## src/rtl/word_stream_arbiter.sv

```systemverilog
// -----------------------------------------------------------------------------
// word_stream_arbiter
//   Shares one character port between two sources (A and B). A source holds
//   the grant for a whole word, so words never interleave. Re-arbitration
//   happens only after a space (8'h20). If a word reaches MAX_WORD non-space
//   characters, a space is forced onto the stream and flagged with overflow.
//
// Ports
//   clk        system clock, all logic on posedge
//   reset      synchronous active-low reset
//   a_valid    source A offers a_char
//   a_char     source A character
//   a_ready    source A character accepted this cycle when a_valid & a_ready
//   b_valid    source B offers b_char
//   b_char     source B character
//   b_ready    source B character accepted this cycle when b_valid & b_ready
//   out_valid  one-cycle pulse: out_char is a new character
//   out_char   character forwarded downstream
//   out_src    owner of out_char (0 = A, 1 = B)
//   overflow   one-cycle pulse coinciding with a forced space
//   word_cnt   completed words, saturating at all-ones
// -----------------------------------------------------------------------------
module word_stream_arbiter #(
    parameter int MAX_WORD = 16,
    parameter int CNT_W    = 16
) (
    input  logic             clk,
    input  logic             reset,
    input  logic             a_valid,
    input  logic [7:0]       a_char,
    output logic             a_ready,
    input  logic             b_valid,
    input  logic [7:0]       b_char,
    output logic             b_ready,
    output logic             out_valid,
    output logic [7:0]       out_char,
    output logic             out_src,
    output logic             overflow,
    output logic [CNT_W-1:0] word_cnt
);

    localparam int LEN_W = $clog2(MAX_WORD + 1);
    localparam logic [7:0] SPACE = 8'h20;

    typedef enum logic [1:0] {
        IDLE  = 2'd0,
        GNT_A = 2'd1,
        GNT_B = 2'd2,
        FLUSH = 2'd3
    } state_t;

    state_t             state_r, state_s;
    logic               owner_r, owner_s;
    logic               last_r, last_s;
    logic [LEN_W-1:0]   len_r, len_s;
    logic               out_valid_r, out_valid_s;
    logic [7:0]         out_char_r, out_char_s;
    logic               out_src_r, out_src_s;
    logic               overflow_r, overflow_s;
    logic [CNT_W-1:0]   cnt_r, cnt_s;
    logic               word_done_s;
    logic               xfer_s;
    logic [7:0]         xchar_s;

    // Ready is a pure decode of the registered state.
    assign a_ready   = (state_r == GNT_A);
    assign b_ready   = (state_r == GNT_B);

    assign out_valid = out_valid_r;
    assign out_char  = out_char_r;
    assign out_src   = out_src_r;
    assign overflow  = overflow_r;
    assign word_cnt  = cnt_r;

    // Handshake of the granted source and its character.
    always_comb begin
        xfer_s  = 1'b0;
        xchar_s = 8'h00;
        if (state_r == GNT_A) begin
            xfer_s  = a_valid;
            xchar_s = a_char;
        end else if (state_r == GNT_B) begin
            xfer_s  = b_valid;
            xchar_s = b_char;
        end else begin
            xfer_s  = 1'b0;
            xchar_s = 8'h00;
        end
    end

    // Next-state, grant bookkeeping and next output values.
    always_comb begin
        state_s     = state_r;
        owner_s     = owner_r;
        last_s      = last_r;
        len_s       = len_r;
        out_valid_s = 1'b0;
        out_char_s  = out_char_r;
        out_src_s   = out_src_r;
        overflow_s  = 1'b0;
        word_done_s = 1'b0;
        case (state_r)
            IDLE: begin
                // With both requesting, the source that did not own the last word wins.
                if (a_valid && b_valid) begin
                    owner_s = ~last_r;
                    state_s = last_r ? GNT_A : GNT_B;
                end else if (a_valid) begin
                    owner_s = 1'b0;
                    state_s = GNT_A;
                end else if (b_valid) begin
                    owner_s = 1'b1;
                    state_s = GNT_B;
                end else begin
                    state_s = IDLE;
                end
            end
            GNT_A, GNT_B: begin
                if (xfer_s) begin
                    out_valid_s = 1'b1;
                    out_char_s  = xchar_s;
                    out_src_s   = owner_r;
                    if (xchar_s == SPACE) begin
                        word_done_s = 1'b1;
                        last_s      = owner_r;
                        len_s       = LEN_W'(0);
                        state_s     = IDLE;
                    end else if (len_r == LEN_W'(MAX_WORD - 1)) begin
                        len_s   = len_r + LEN_W'(1);
                        state_s = FLUSH;
                    end else begin
                        len_s = len_r + LEN_W'(1);
                    end
                end else begin
                    state_s = state_r;
                end
            end
            FLUSH: begin
                // Forced space closes the over-long word; remaining chars start a new word.
                out_valid_s = 1'b1;
                out_char_s  = SPACE;
                out_src_s   = owner_r;
                overflow_s  = 1'b1;
                word_done_s = 1'b1;
                last_s      = owner_r;
                len_s       = LEN_W'(0);
                state_s     = IDLE;
            end
            default: begin
                state_s = IDLE;
            end
        endcase
    end

    // Saturating word counter.
    always_comb begin
        cnt_s = cnt_r;
        if (word_done_s && (cnt_r != {CNT_W{1'b1}})) begin
            cnt_s = cnt_r + CNT_W'(1);
        end else begin
            cnt_s = cnt_r;
        end
    end

    // State and output registers with synchronous active-low reset.
    always_ff @(posedge clk) begin
        if (!reset) begin
            state_r     <= IDLE;
            owner_r     <= 1'b0;
            last_r      <= 1'b1;
            len_r       <= LEN_W'(0);
            out_valid_r <= 1'b0;
            out_char_r  <= 8'h00;
            out_src_r   <= 1'b0;
            overflow_r  <= 1'b0;
            cnt_r       <= {CNT_W{1'b0}};
        end else begin
            state_r     <= state_s;
            owner_r     <= owner_s;
            last_r      <= last_s;
            len_r       <= len_s;
            out_valid_r <= out_valid_s;
            out_char_r  <= out_char_s;
            out_src_r   <= out_src_s;
            overflow_r  <= overflow_s;
            cnt_r       <= cnt_s;
        end
    end

endmodule

```

## config.mk

```make
export PLATFORM = asap7
export DESIGN_NAME = word_stream_arbiter
export DESIGN_NICKNAME = d
export VERILOG_FILES = /design/src/rtl/word_stream_arbiter.sv
export SDC_FILE = /design/constraint.sdc
export NUM_CORES = 1
export LEC_CHECK = 0
export BUFFER_PORTS_ARGS = -buffer_cell BUFx2_ASAP7_75t_R
export CAP_MARGIN = 20
export CORE_MARGIN = 1
export CORE_UTILIZATION = 50
export CORNER = WC
export DETAILED_ROUTE_END_ITERATION = 10
export PLACE_DENSITY_LB_ADDON = 0.12
export SETUP_SLACK_MARGIN = 30.0
export SYNTH_ARGS = -nofsm -noshare
export SYNTH_HDL_FRONTEND = slang
export SYNTH_SLANG_ARGS = --single-unit
```

## constraint.sdc

```tcl
# times in ps, capacitances in fF
create_clock -name clk -period 990 [get_ports clk]
set_clock_uncertainty 5 [all_clocks]
set_input_delay 99 -clock clk [delete_from_list [all_inputs] [get_ports clk]]
set_output_delay 99 -clock clk [all_outputs]
set_load 0.5 [all_outputs]
```

==> impl_results.md, run 1 <==
* Top cells by area, synth: DFFHQNx1 (36%), OA211x2 (7.5%), INVx1 (5.2%)
* CP endpoint kind: register
* Wire per inst at 1.60 µm
* Final TNS setup at 0 ps
* HP Start: word_cnt[15]
* VDD IR max at 0.593 mV
* Worst skew pair latency at 77 ps
* Hold WC Path Type: reg2reg
* Max Cap Violations at 0
* Max-slew violations at 0
* Worst hold stages at 1
* Area share of the largest cell type after synthesis at 35.6%
* Area Overhead vs Synth at 11.5%
* Worst stage delay on the critical path at 134 ps
* Initial DRT Pass Iterations at 3
* Fillers at 316
* Clock transition at path regs at 52 ps
* HPWL reported at the end of detailed placement at 377 µm
* Post-synthesis adder-cell area fraction at 0%
* Die Y at 9.68 µm
* Final setup vio count at 0
* Die area at 93.8 µm²
* Min Tclk post-route at 540 ps
* FF-to-FF path depth at 6
* Final antenna-violating net count at 0
* Xor/xnor cell area share of the yosys netlist at 2.17%
* CP Max Fanout at 23
* Final hold viol count at 0
* Worst hold slack at 79.6 ps
* Power density over the cells at 2210 nW/µm²
* DRC at 0
* RSZ-0062 raised after global routing: false
* First-pass GRT wire length at 825 µm
* Ant. Diodes at 0
* RePlAce Congestion at 0.565
* CP arrival at 611 ps
* NumNets Final at 283
* 1st-iter DRT viols at 44
* Layout cell share with drive strength beyond 1 at 44.1%
* R2R Path End: word_cnt[12]
* Worst EP required at 1061 ps
* # IOs at 49
* Ys Warns at 1
* Setup bufs post-CTS at 0
* CTS tree: built
* Max_slew headroom at 50.4%
* Kind of critical path: reg2reg
* H-tree level count at 2
* Clk root buf: BUFx2
* CTS resizes at 0
* Largest net degree at the start of global routing at 34
* Overall routed net length at 511 µm
* Critical-path cell list: INVx1 > OR5x1 > AO221x2 > AO21x2 > OR3x1 > OA211x2
* Initial Util at 51.3%
* Worst r2r src: state_r[1]
* Min-Delay Endpoint: word_cnt[15]
* Core Region at 57.6 µm²
* Longest Clk Path Bufs at 2
* Distinct cell type count of the synthesized netlist at 38
* Post-synth top area cell: DFFHQNx1
* Synth Register Bits at 36
* Worst path slowest cell: DFFHQNx1
* Vias/cell at 6.48
* Post-CTS Hold Buffers at 0
* Row Count at 28
* Syn avg cell area at 0.126 µm²
* Post-Synthesis Cells at 235
* Status: complete, no violations
* Tot GR Track Use at 7.02%
* Least-Margin Pin Slew at 159 ps
* Synthesized area at 29.5 µm²
* CP Launch Type: register
* Routed via count at 2068
* Tcrit/Tclk final at 54.5%
* Leakage at 431 nW
* Vias in the first global route at 2003
* Clk sink count at 36
* Simple-gate share of the synthesized area at 23.6%
* Net count after synthesis at 255
* Compound-Gate Fraction of Synth Area at 24.9%
* R2R setup slack at 450 ps
* I/O Buffers at 48
* Remaining Overflow, GRT at 0
* Sequential fraction of the synthesis area at 35.6%
* Highest clock rate at 1850 MHz
* DIE WIDTH at 9.68 µm
* TritonCTS buffer count at 5
* Combinational family with the most area after synthesis: compound AO/OA/AOI/OAI gates
## power breakdown
group / total [mW] / switching (mW) / leakage (nW) / internal [mW]
clock: 0.0187 / 0.0106 / 9.90 / 0.00811
combinational: 0.0157 / 0.00773 / 327 / 0.00761
sequential: 0.0382 / 0.00164 / 93.4 / 0.0365
## cells in the mapped netlist
cell,count
DFFHQNx1,36
INVx1,35
BUFx2,19
OA211x2,19
AND3x1,11
NAND2x1,11
OAI21x1,10
OA21x2,9
AO22x1,8
OR3x1,7
AO21x1,6
BUFx6f,5
AND2x2,4
BUFx3,4
NOR2x1,4
OR2x2,4
OR4x1,4
OR4x2,4
OR5x2,4
AND4x1,3
AOI211x1,3
AOI21x1,3
OR5x1,3
XNOR2x2,3
AND3x2,2
OR2x4,2
AND2x4,1
AND2x6,1
AO21x2,1
AO221x2,1
AOI221x1,1
INVx2,1
NAND3x1,1
NOR2x2,1
NOR3x1,1
OA22x2,1
OR3x2,1
XOR2x2,1
## worst max-delay path: cells and delay by family, from the launching register on
| kind | cells | cell delay (ps) |
|---|---|---|
| AOI/OAI and AO/OA | 3 | 209 |
| and+or+nand+nor | 2 | 135 |
| DFF | 1 | 134 |
| buffers and inverters | 1 | 53 |
## metrics by stage
stage / total power [mW] / instance area [µm²] / worst slack [ps] / utilization, % / std cells
after floorplan: 0.0532 / 29.5 / 512 / - / 235
after global placement: 0.0554 / 32.3 / 462 / 56.1 / 312
after detailed placement: 0.0555 / 32.3 / 456 / 56.1 / 312
after CTS: 0.0731 / 32.9 / 451 / 57.2 / 319
after global routing: 0.0752 / 32.9 / 430 / 57.2 / 319
final: 0.0726 / 32.9 / 450 / 57.2 / 319
## cells in the final DEF, fill, tap and decap left out, types with 2 or more instances in the layout
| cell type | instances |
|---|---|
| OA21x2 | 9 |
| OAI21x1 | 10 |
| OA211x2 | 19 |
| OR5x1 | 3 |
| BUFx2 | 55 |
| OR4x1 | 4 |
| AO21x1 | 6 |
| AND2x2 | 4 |
| XNOR2x2 | 3 |
| AND4x1 | 3 |
| DFFHQNx1 | 36 |
| AND3x2 | 2 |
| NOR2x1 | 4 |
| AOI211x1 | 3 |
| NAND2x1 | 11 |
| OR2x4 | 2 |
| INVx1 | 35 |
| OR3x1 | 7 |
| OR4x2 | 4 |
| OR2x2 | 4 |
| AND3x1 | 11 |
| AOI21x1 | 3 |
| OR5x2 | 4 |
| AO22x1 | 8 |
## area by class of cell
class | count | area (µm²) | share of cell area [%]
Multi-Input combinational cell | 135 | 15.0 | 45.5
Sequential cell | 36 | 10.5 | 31.9
Timing Repair Buffer | 49 | 3.57 | 10.9
Tap cell | 56 | 1.63 | 4.96
Inverter | 36 | 1.59 | 4.83
Clock buffer | 7 | 0.642 | 1.95
## layer usage
| layer | GRT usage [%] | wire length [µm] | up-vias |
|---|---|---|---|
| M1 | - | - | 858 |
| M2 | 15.4 | 206 | 1085 |
| M3 | 13.2 | 237 | 97 |
| M4 | 3.65 | 48 | 28 |
| M5 | 2.11 | 19 | 0 |
| M6 | 0 | 0 | 0 |
| M7 | 0 | 0 | - |
## flip-flops by register name, indices dropped and copies added, names as in the netlist
name	flops
out_char	8
word_cnt	16
last_r	1
state_r	2
overflow	1
owner_r	1
out_src	1
len_r	5
out_valid	1
## worst max-delay path by stage
stage                     slack [ps]  depth (start not counted)       start      endpoint
after global placement           462                          6  state_r[1]  word_cnt[12]
after floorplan                  512                          8  state_r[0]   word_cnt[4]
final                            450                          6  state_r[1]  word_cnt[12]
after global routing             430                          7  state_r[0]  word_cnt[13]
after CTS                        451                          7  state_r[0]  word_cnt[13]
after detailed placement         456                          7  state_r[0]  word_cnt[13]
## logic make-up after synthesis
group           count (synthesis)
simple gates                   69
buf+inv                        64
xor+xnor                        4
flops                          36
compound gates                 62
Power figures use the tool's default switching activity.
==> run 2, diff against run 1 <==
Clock period 990 ps to 560 ps, I/O delays scaled along.
==> impl_results.md, run 2 (synthesis results as in run 1) <==
* Status: complete, no violations
* Max_slew headroom at 50.2%
* CP arrival at 579 ps
* RSZ-0062 raised after global routing: false
* Final hold viol count at 0
* First-pass GRT wire length at 863 µm
* RePlAce Congestion at 0.536
* Min-Delay Endpoint: out_char[5]
* Tcrit/Tclk final at 90.1%
* CTS resizes at 0
* Worst EP required at 634 ps
* Vias in the first global route at 2021
* Tot GR Track Use at 7.39%
* Longest Clk Path Bufs at 2
* Least-Margin Pin Slew at 160 ps
* R2R setup slack at 55 ps
* Highest clock rate at 1980 MHz
* HP Start: a_char[5]
* DIE WIDTH at 9.68 µm
* I/O Buffers at 48
* 1st-iter DRT viols at 36
* Worst hold stages at 3
* Layout cell share with drive strength beyond 1 at 44.7%
* CTS tree: built
* Overall routed net length at 526 µm
* CP Launch Type: register
* Commonest non-fill, non-tap cell in the layout: BUFx2
* DRC at 0
* Final antenna-violating net count at 0
* HPWL reported at the end of detailed placement at 389 µm
* Critical-path cell list: INVx2 > OR5x1 > AO221x2 > AO21x2 > OR3x1 > OA211x2
* Initial DRT Pass Iterations at 3
* Core Region at 57.6 µm²
* Leakage at 434 nW
* H-tree level count at 2
* Post-Place Setup Slack at 57.3 ps
* Clk root buf: BUFx2
* CP endpoint kind: register
* Worst r2r src: state_r[0]
* # IOs at 49
* NumNets Final at 285
* Vias/cell at 6.47
* Largest net degree at the start of global routing at 34
* Final TNS setup at 0 ps
* TritonCTS buffer count at 5
* Post-CTS Hold Buffers at 0
* Wire per inst at 1.63 µm
* Clock transition at path regs at 52 ps
* VDD IR max at 1.05 mV
* FF-to-FF path depth at 6
* Kind of critical path: reg2reg
* Ant. Diodes at 0
* Row Count at 28
* Clk sink count at 36
* Area Overhead vs Synth at 12.2%
* Worst stage delay on the critical path at 114 ps
* Routed via count at 2084
* Die area at 93.8 µm²
* Power density over the cells at 3940 nW/µm²
* Worst path slowest cell: DFFHQNx1
* Setup bufs post-CTS at 0
* Post-layout util at 57.5%
* Most frequent cells in the layout: BUFx2 (57), DFFHQNx1 (36), INVx1 (35), OA211x2 (19)
* Initial Util at 51.3%
* Hold WC Path Type: in2reg
* Min Tclk post-route at 505 ps
* Die Y at 9.68 µm
* CP Max Fanout at 23
* R2R Path End: word_cnt[12]
* Max Cap Violations at 0
* Worst skew pair latency at 79 ps
* Final setup vio count at 0
* Remaining Overflow, GRT at 0
* Setup WS post-layout at 55.3 ps
* Max-slew violations at 0
* Max reg flops at 16
==> run 2: changes by cell type in the layout (fill, tap and decap cells not counted) <==
cell	previous run	this run
BUFx2	55	57
INVx3	0	1
==> run 2: final cells by class <==
type	instances	area [µm²]
Sequential cell	36	10.5
Fill cell	325	24.4
Tap cell	56	1.63
Clock inverter	1	0.0729
Inverter	36	1.59
Timing Repair Buffer	51	3.72
Clock buffer	7	0.642
Multi-Input combinational cell	135	15.0
==> run 2: per-stage QoR <==
| step | instance area (µm²) | hold WS, ps | power, mW | instances |
|---|---|---|---|---|
| floorplan | 29.5 | 76.4 | 0.0937 | 235 |
| detailed placement | 32.4 | 80.5 | 0.0980 | 314 |
| finish | 33.1 | 36.8 | 0.131 | 322 |
| CTS | 33.1 | 34.7 | 0.131 | 322 |
| global placement | 32.4 | 79.5 | 0.0981 | 314 |
| global route | 33.1 | 31.6 | 0.135 | 322 |
==> run 2: how the worst max path moves through the flow <==
stage,startpoint,end
6_report,state_r[0],word_cnt[12]
2_1_floorplan,state_r[0],word_cnt[4]
5_1_grt,state_r[0],word_cnt[15]
3_3_place_gp,state_r[0],word_cnt[12]
3_5_place_dp,state_r[0],word_cnt[12]
4_1_cts,state_r[0],word_cnt[12]
==> run 2: power by group <==
| part | internal [mW] | leakage, nW | total, mW | switching, mW |
|---|---|---|---|---|
| logic | 0.0137 | 330 | 0.0282 | 0.0142 |
| clock network | 0.0150 | 11.0 | 0.0352 | 0.0203 |
| registers | 0.0645 | 93.4 | 0.0671 | 0.00250 |
==> run 2: critical path: cells and delay by family (launching register included) <==
family / cells / cell delay (ps)
compound gates: 3 / 208
simple gates: 2 / 136
buf+inv: 1 / 44
flops: 1 / 114
==> run 2: metal layers <==
layer	global-route usage, %	wire length, µm	vias to the layer above
M1	-	-	863
M7	0	0	-
M5	3.10	27	0
M3	13.4	234	104
M6	0	0	0
M4	3.06	48	29
M2	16.7	216	1088
==> run 3, diff against run 2 <==
==> constraint.sdc (replaced) <==
# times in ps, capacitances in fF
create_clock -name clk -period 560 [get_ports clk]
set_clock_uncertainty 5 [all_clocks]
set_input_delay 112 -clock clk [delete_from_list [all_inputs] [get_ports clk]]
set_output_delay 112 -clock clk [all_outputs]
set_load 0.5 [all_outputs]
==> impl_results.md, run 3 (synthesis results as in run 1) <==
* Hold WC Path Type: reg2reg
* Row Count at 28
* NumNets Final at 286
* Fillers at 325
* Final antenna-violating net count at 0
* Max-slew violations at 0
* Tot GR Track Use at 7.24%
* Commonest non-fill, non-tap cell in the layout: BUFx2
* Initial Util at 51.3%
* Clock transition at path regs at 57 ps
* Worst hold slack at 78.7 ps
* Least-Margin Pin Slew at 159 ps
* Clk root buf: BUFx2
* Clk sink count at 36
* Tcrit/Tclk final at 91.7%
* DIE WIDTH at 9.68 µm
* CP Max Fanout at 20
* Leakage at 438 nW
* Overall routed net length at 529 µm
* DRC at 0
* Final cell count without fillers at 323
* Area Overhead vs Synth at 12.8%
* Longest Clk Path Bufs at 2
* CTS tree: built
* Worst skew pair latency at 80 ps
* TritonCTS buffer count at 5
* Vias/cell at 6.44
* CP arrival at 588 ps
* Post-CTS Hold Buffers at 0
* Final hold viol count at 0
* Max Cap Violations at 0
* Remaining Overflow, GRT at 0
* CTS resizes at 0
* CP endpoint kind: register
* Area of the multi-input gates at 15.0 µm²
* Largest net degree at the start of global routing at 34
* Post-Place Cells at 315
* WL M3 at 243 µm
* # IOs at 49
* Ant. Diodes at 0
* Die area at 93.8 µm²
* Die Y at 9.68 µm
* Final setup vio count at 0
* Layout cell share with drive strength beyond 1 at 44.9%
* RePlAce Congestion at 0.551
* M2 wire length at 216 µm
* Power density over the cells at 4030 nW/µm²
* Kind of critical path: reg2reg
* Max_slew headroom at 50.2%
* H-tree level count at 2
* Setup bufs post-CTS at 0
* Routed via count at 2081
* Wire per inst at 1.64 µm
* Min Tclk post-route at 514 ps
* DR WL M4 at 51 µm
* CP Launch Type: register
* Max reg flops at 16
* Highest clock rate at 1950 MHz
* I/O Buffers at 48
* VDD IR max at 1.05 mV
* Final TNS setup at 0 ps
* FF+latch area at 10.5 µm²
* HPWL reported at the end of detailed placement at 391 µm
* Initial DRT Pass Iterations at 4
* Worst EP required at 634 ps
* Most frequent cells in the layout: BUFx2 (56), DFFHQNx1 (36), INVx1 (35), OA211x2 (19)
* Vias in the first global route at 2091
* Core Region at 57.6 µm²
* 1st-iter DRT viols at 40
* RSZ-0062 raised after global routing: false
* Status: complete, no violations
* First-pass GRT wire length at 858 µm
==> run 3: area by class of cell <==
cell class                      instances  area share [%]
Sequential cell                        36            31.5
Inverter                               36            4.77
Tap cell                               56            4.90
Clock buffer                            7            2.06
Clock inverter                          1           0.350
Multi-Input combinational cell        135            45.0
Timing Repair Buffer                   52            11.4
==> run 3: final timing paths <==
check	startpoint	endpoint	slack, ps	cells past startpoint
max reg2reg	state_r[0]	word_cnt[12]	46	6
min	word_cnt[15]	word_cnt[15]	79	1
max	state_r[0]	word_cnt[12]	46	6
min reg2reg	word_cnt[15]	word_cnt[15]	79	1
==> run 3: metrics by stage <==
step / instance area [µm²] / utilization, % / power [mW] / setup slack [ps]
final: 33.3 / 57.9 / 0.134 / 46.4
after global routing: 33.3 / 57.9 / 0.138 / 33.1
after CTS: 33.3 / 57.9 / 0.135 / 47.2
after detailed placement: 32.5 / 56.5 / 0.0986 / 32.5
after global placement: 32.5 / 56.5 / 0.0985 / 36.8
after floorplan: 29.5 / - / 0.0937 / 71.3
==> run 3: report_power, final <==
part | switching, mW | internal, mW
registers | 0.00223 | 0.0645
clock network | 0.0217 | 0.0167
logic | 0.0147 | 0.0140
total | 0.0386 | 0.0951
==> run 3: worst max-delay path, cell delays in order, from the launching register on <==
cell,delay [ps]
DFFHQNx1,121
INVx2,47
OR5x1,80
AO221x2,66
AO21x2,84
OR3x1,56
OA211x2,53
==> run 3: layer usage <==
layer  vias up  GRT usage [%]  share of wire (%)
M1         865              -                  -
M2        1074           15.3                 41
M3         109           14.3                 46
M4          33           3.47                9.6
M5           0           2.21                3.4
M6           0              0                  0
M7           -              0                  0
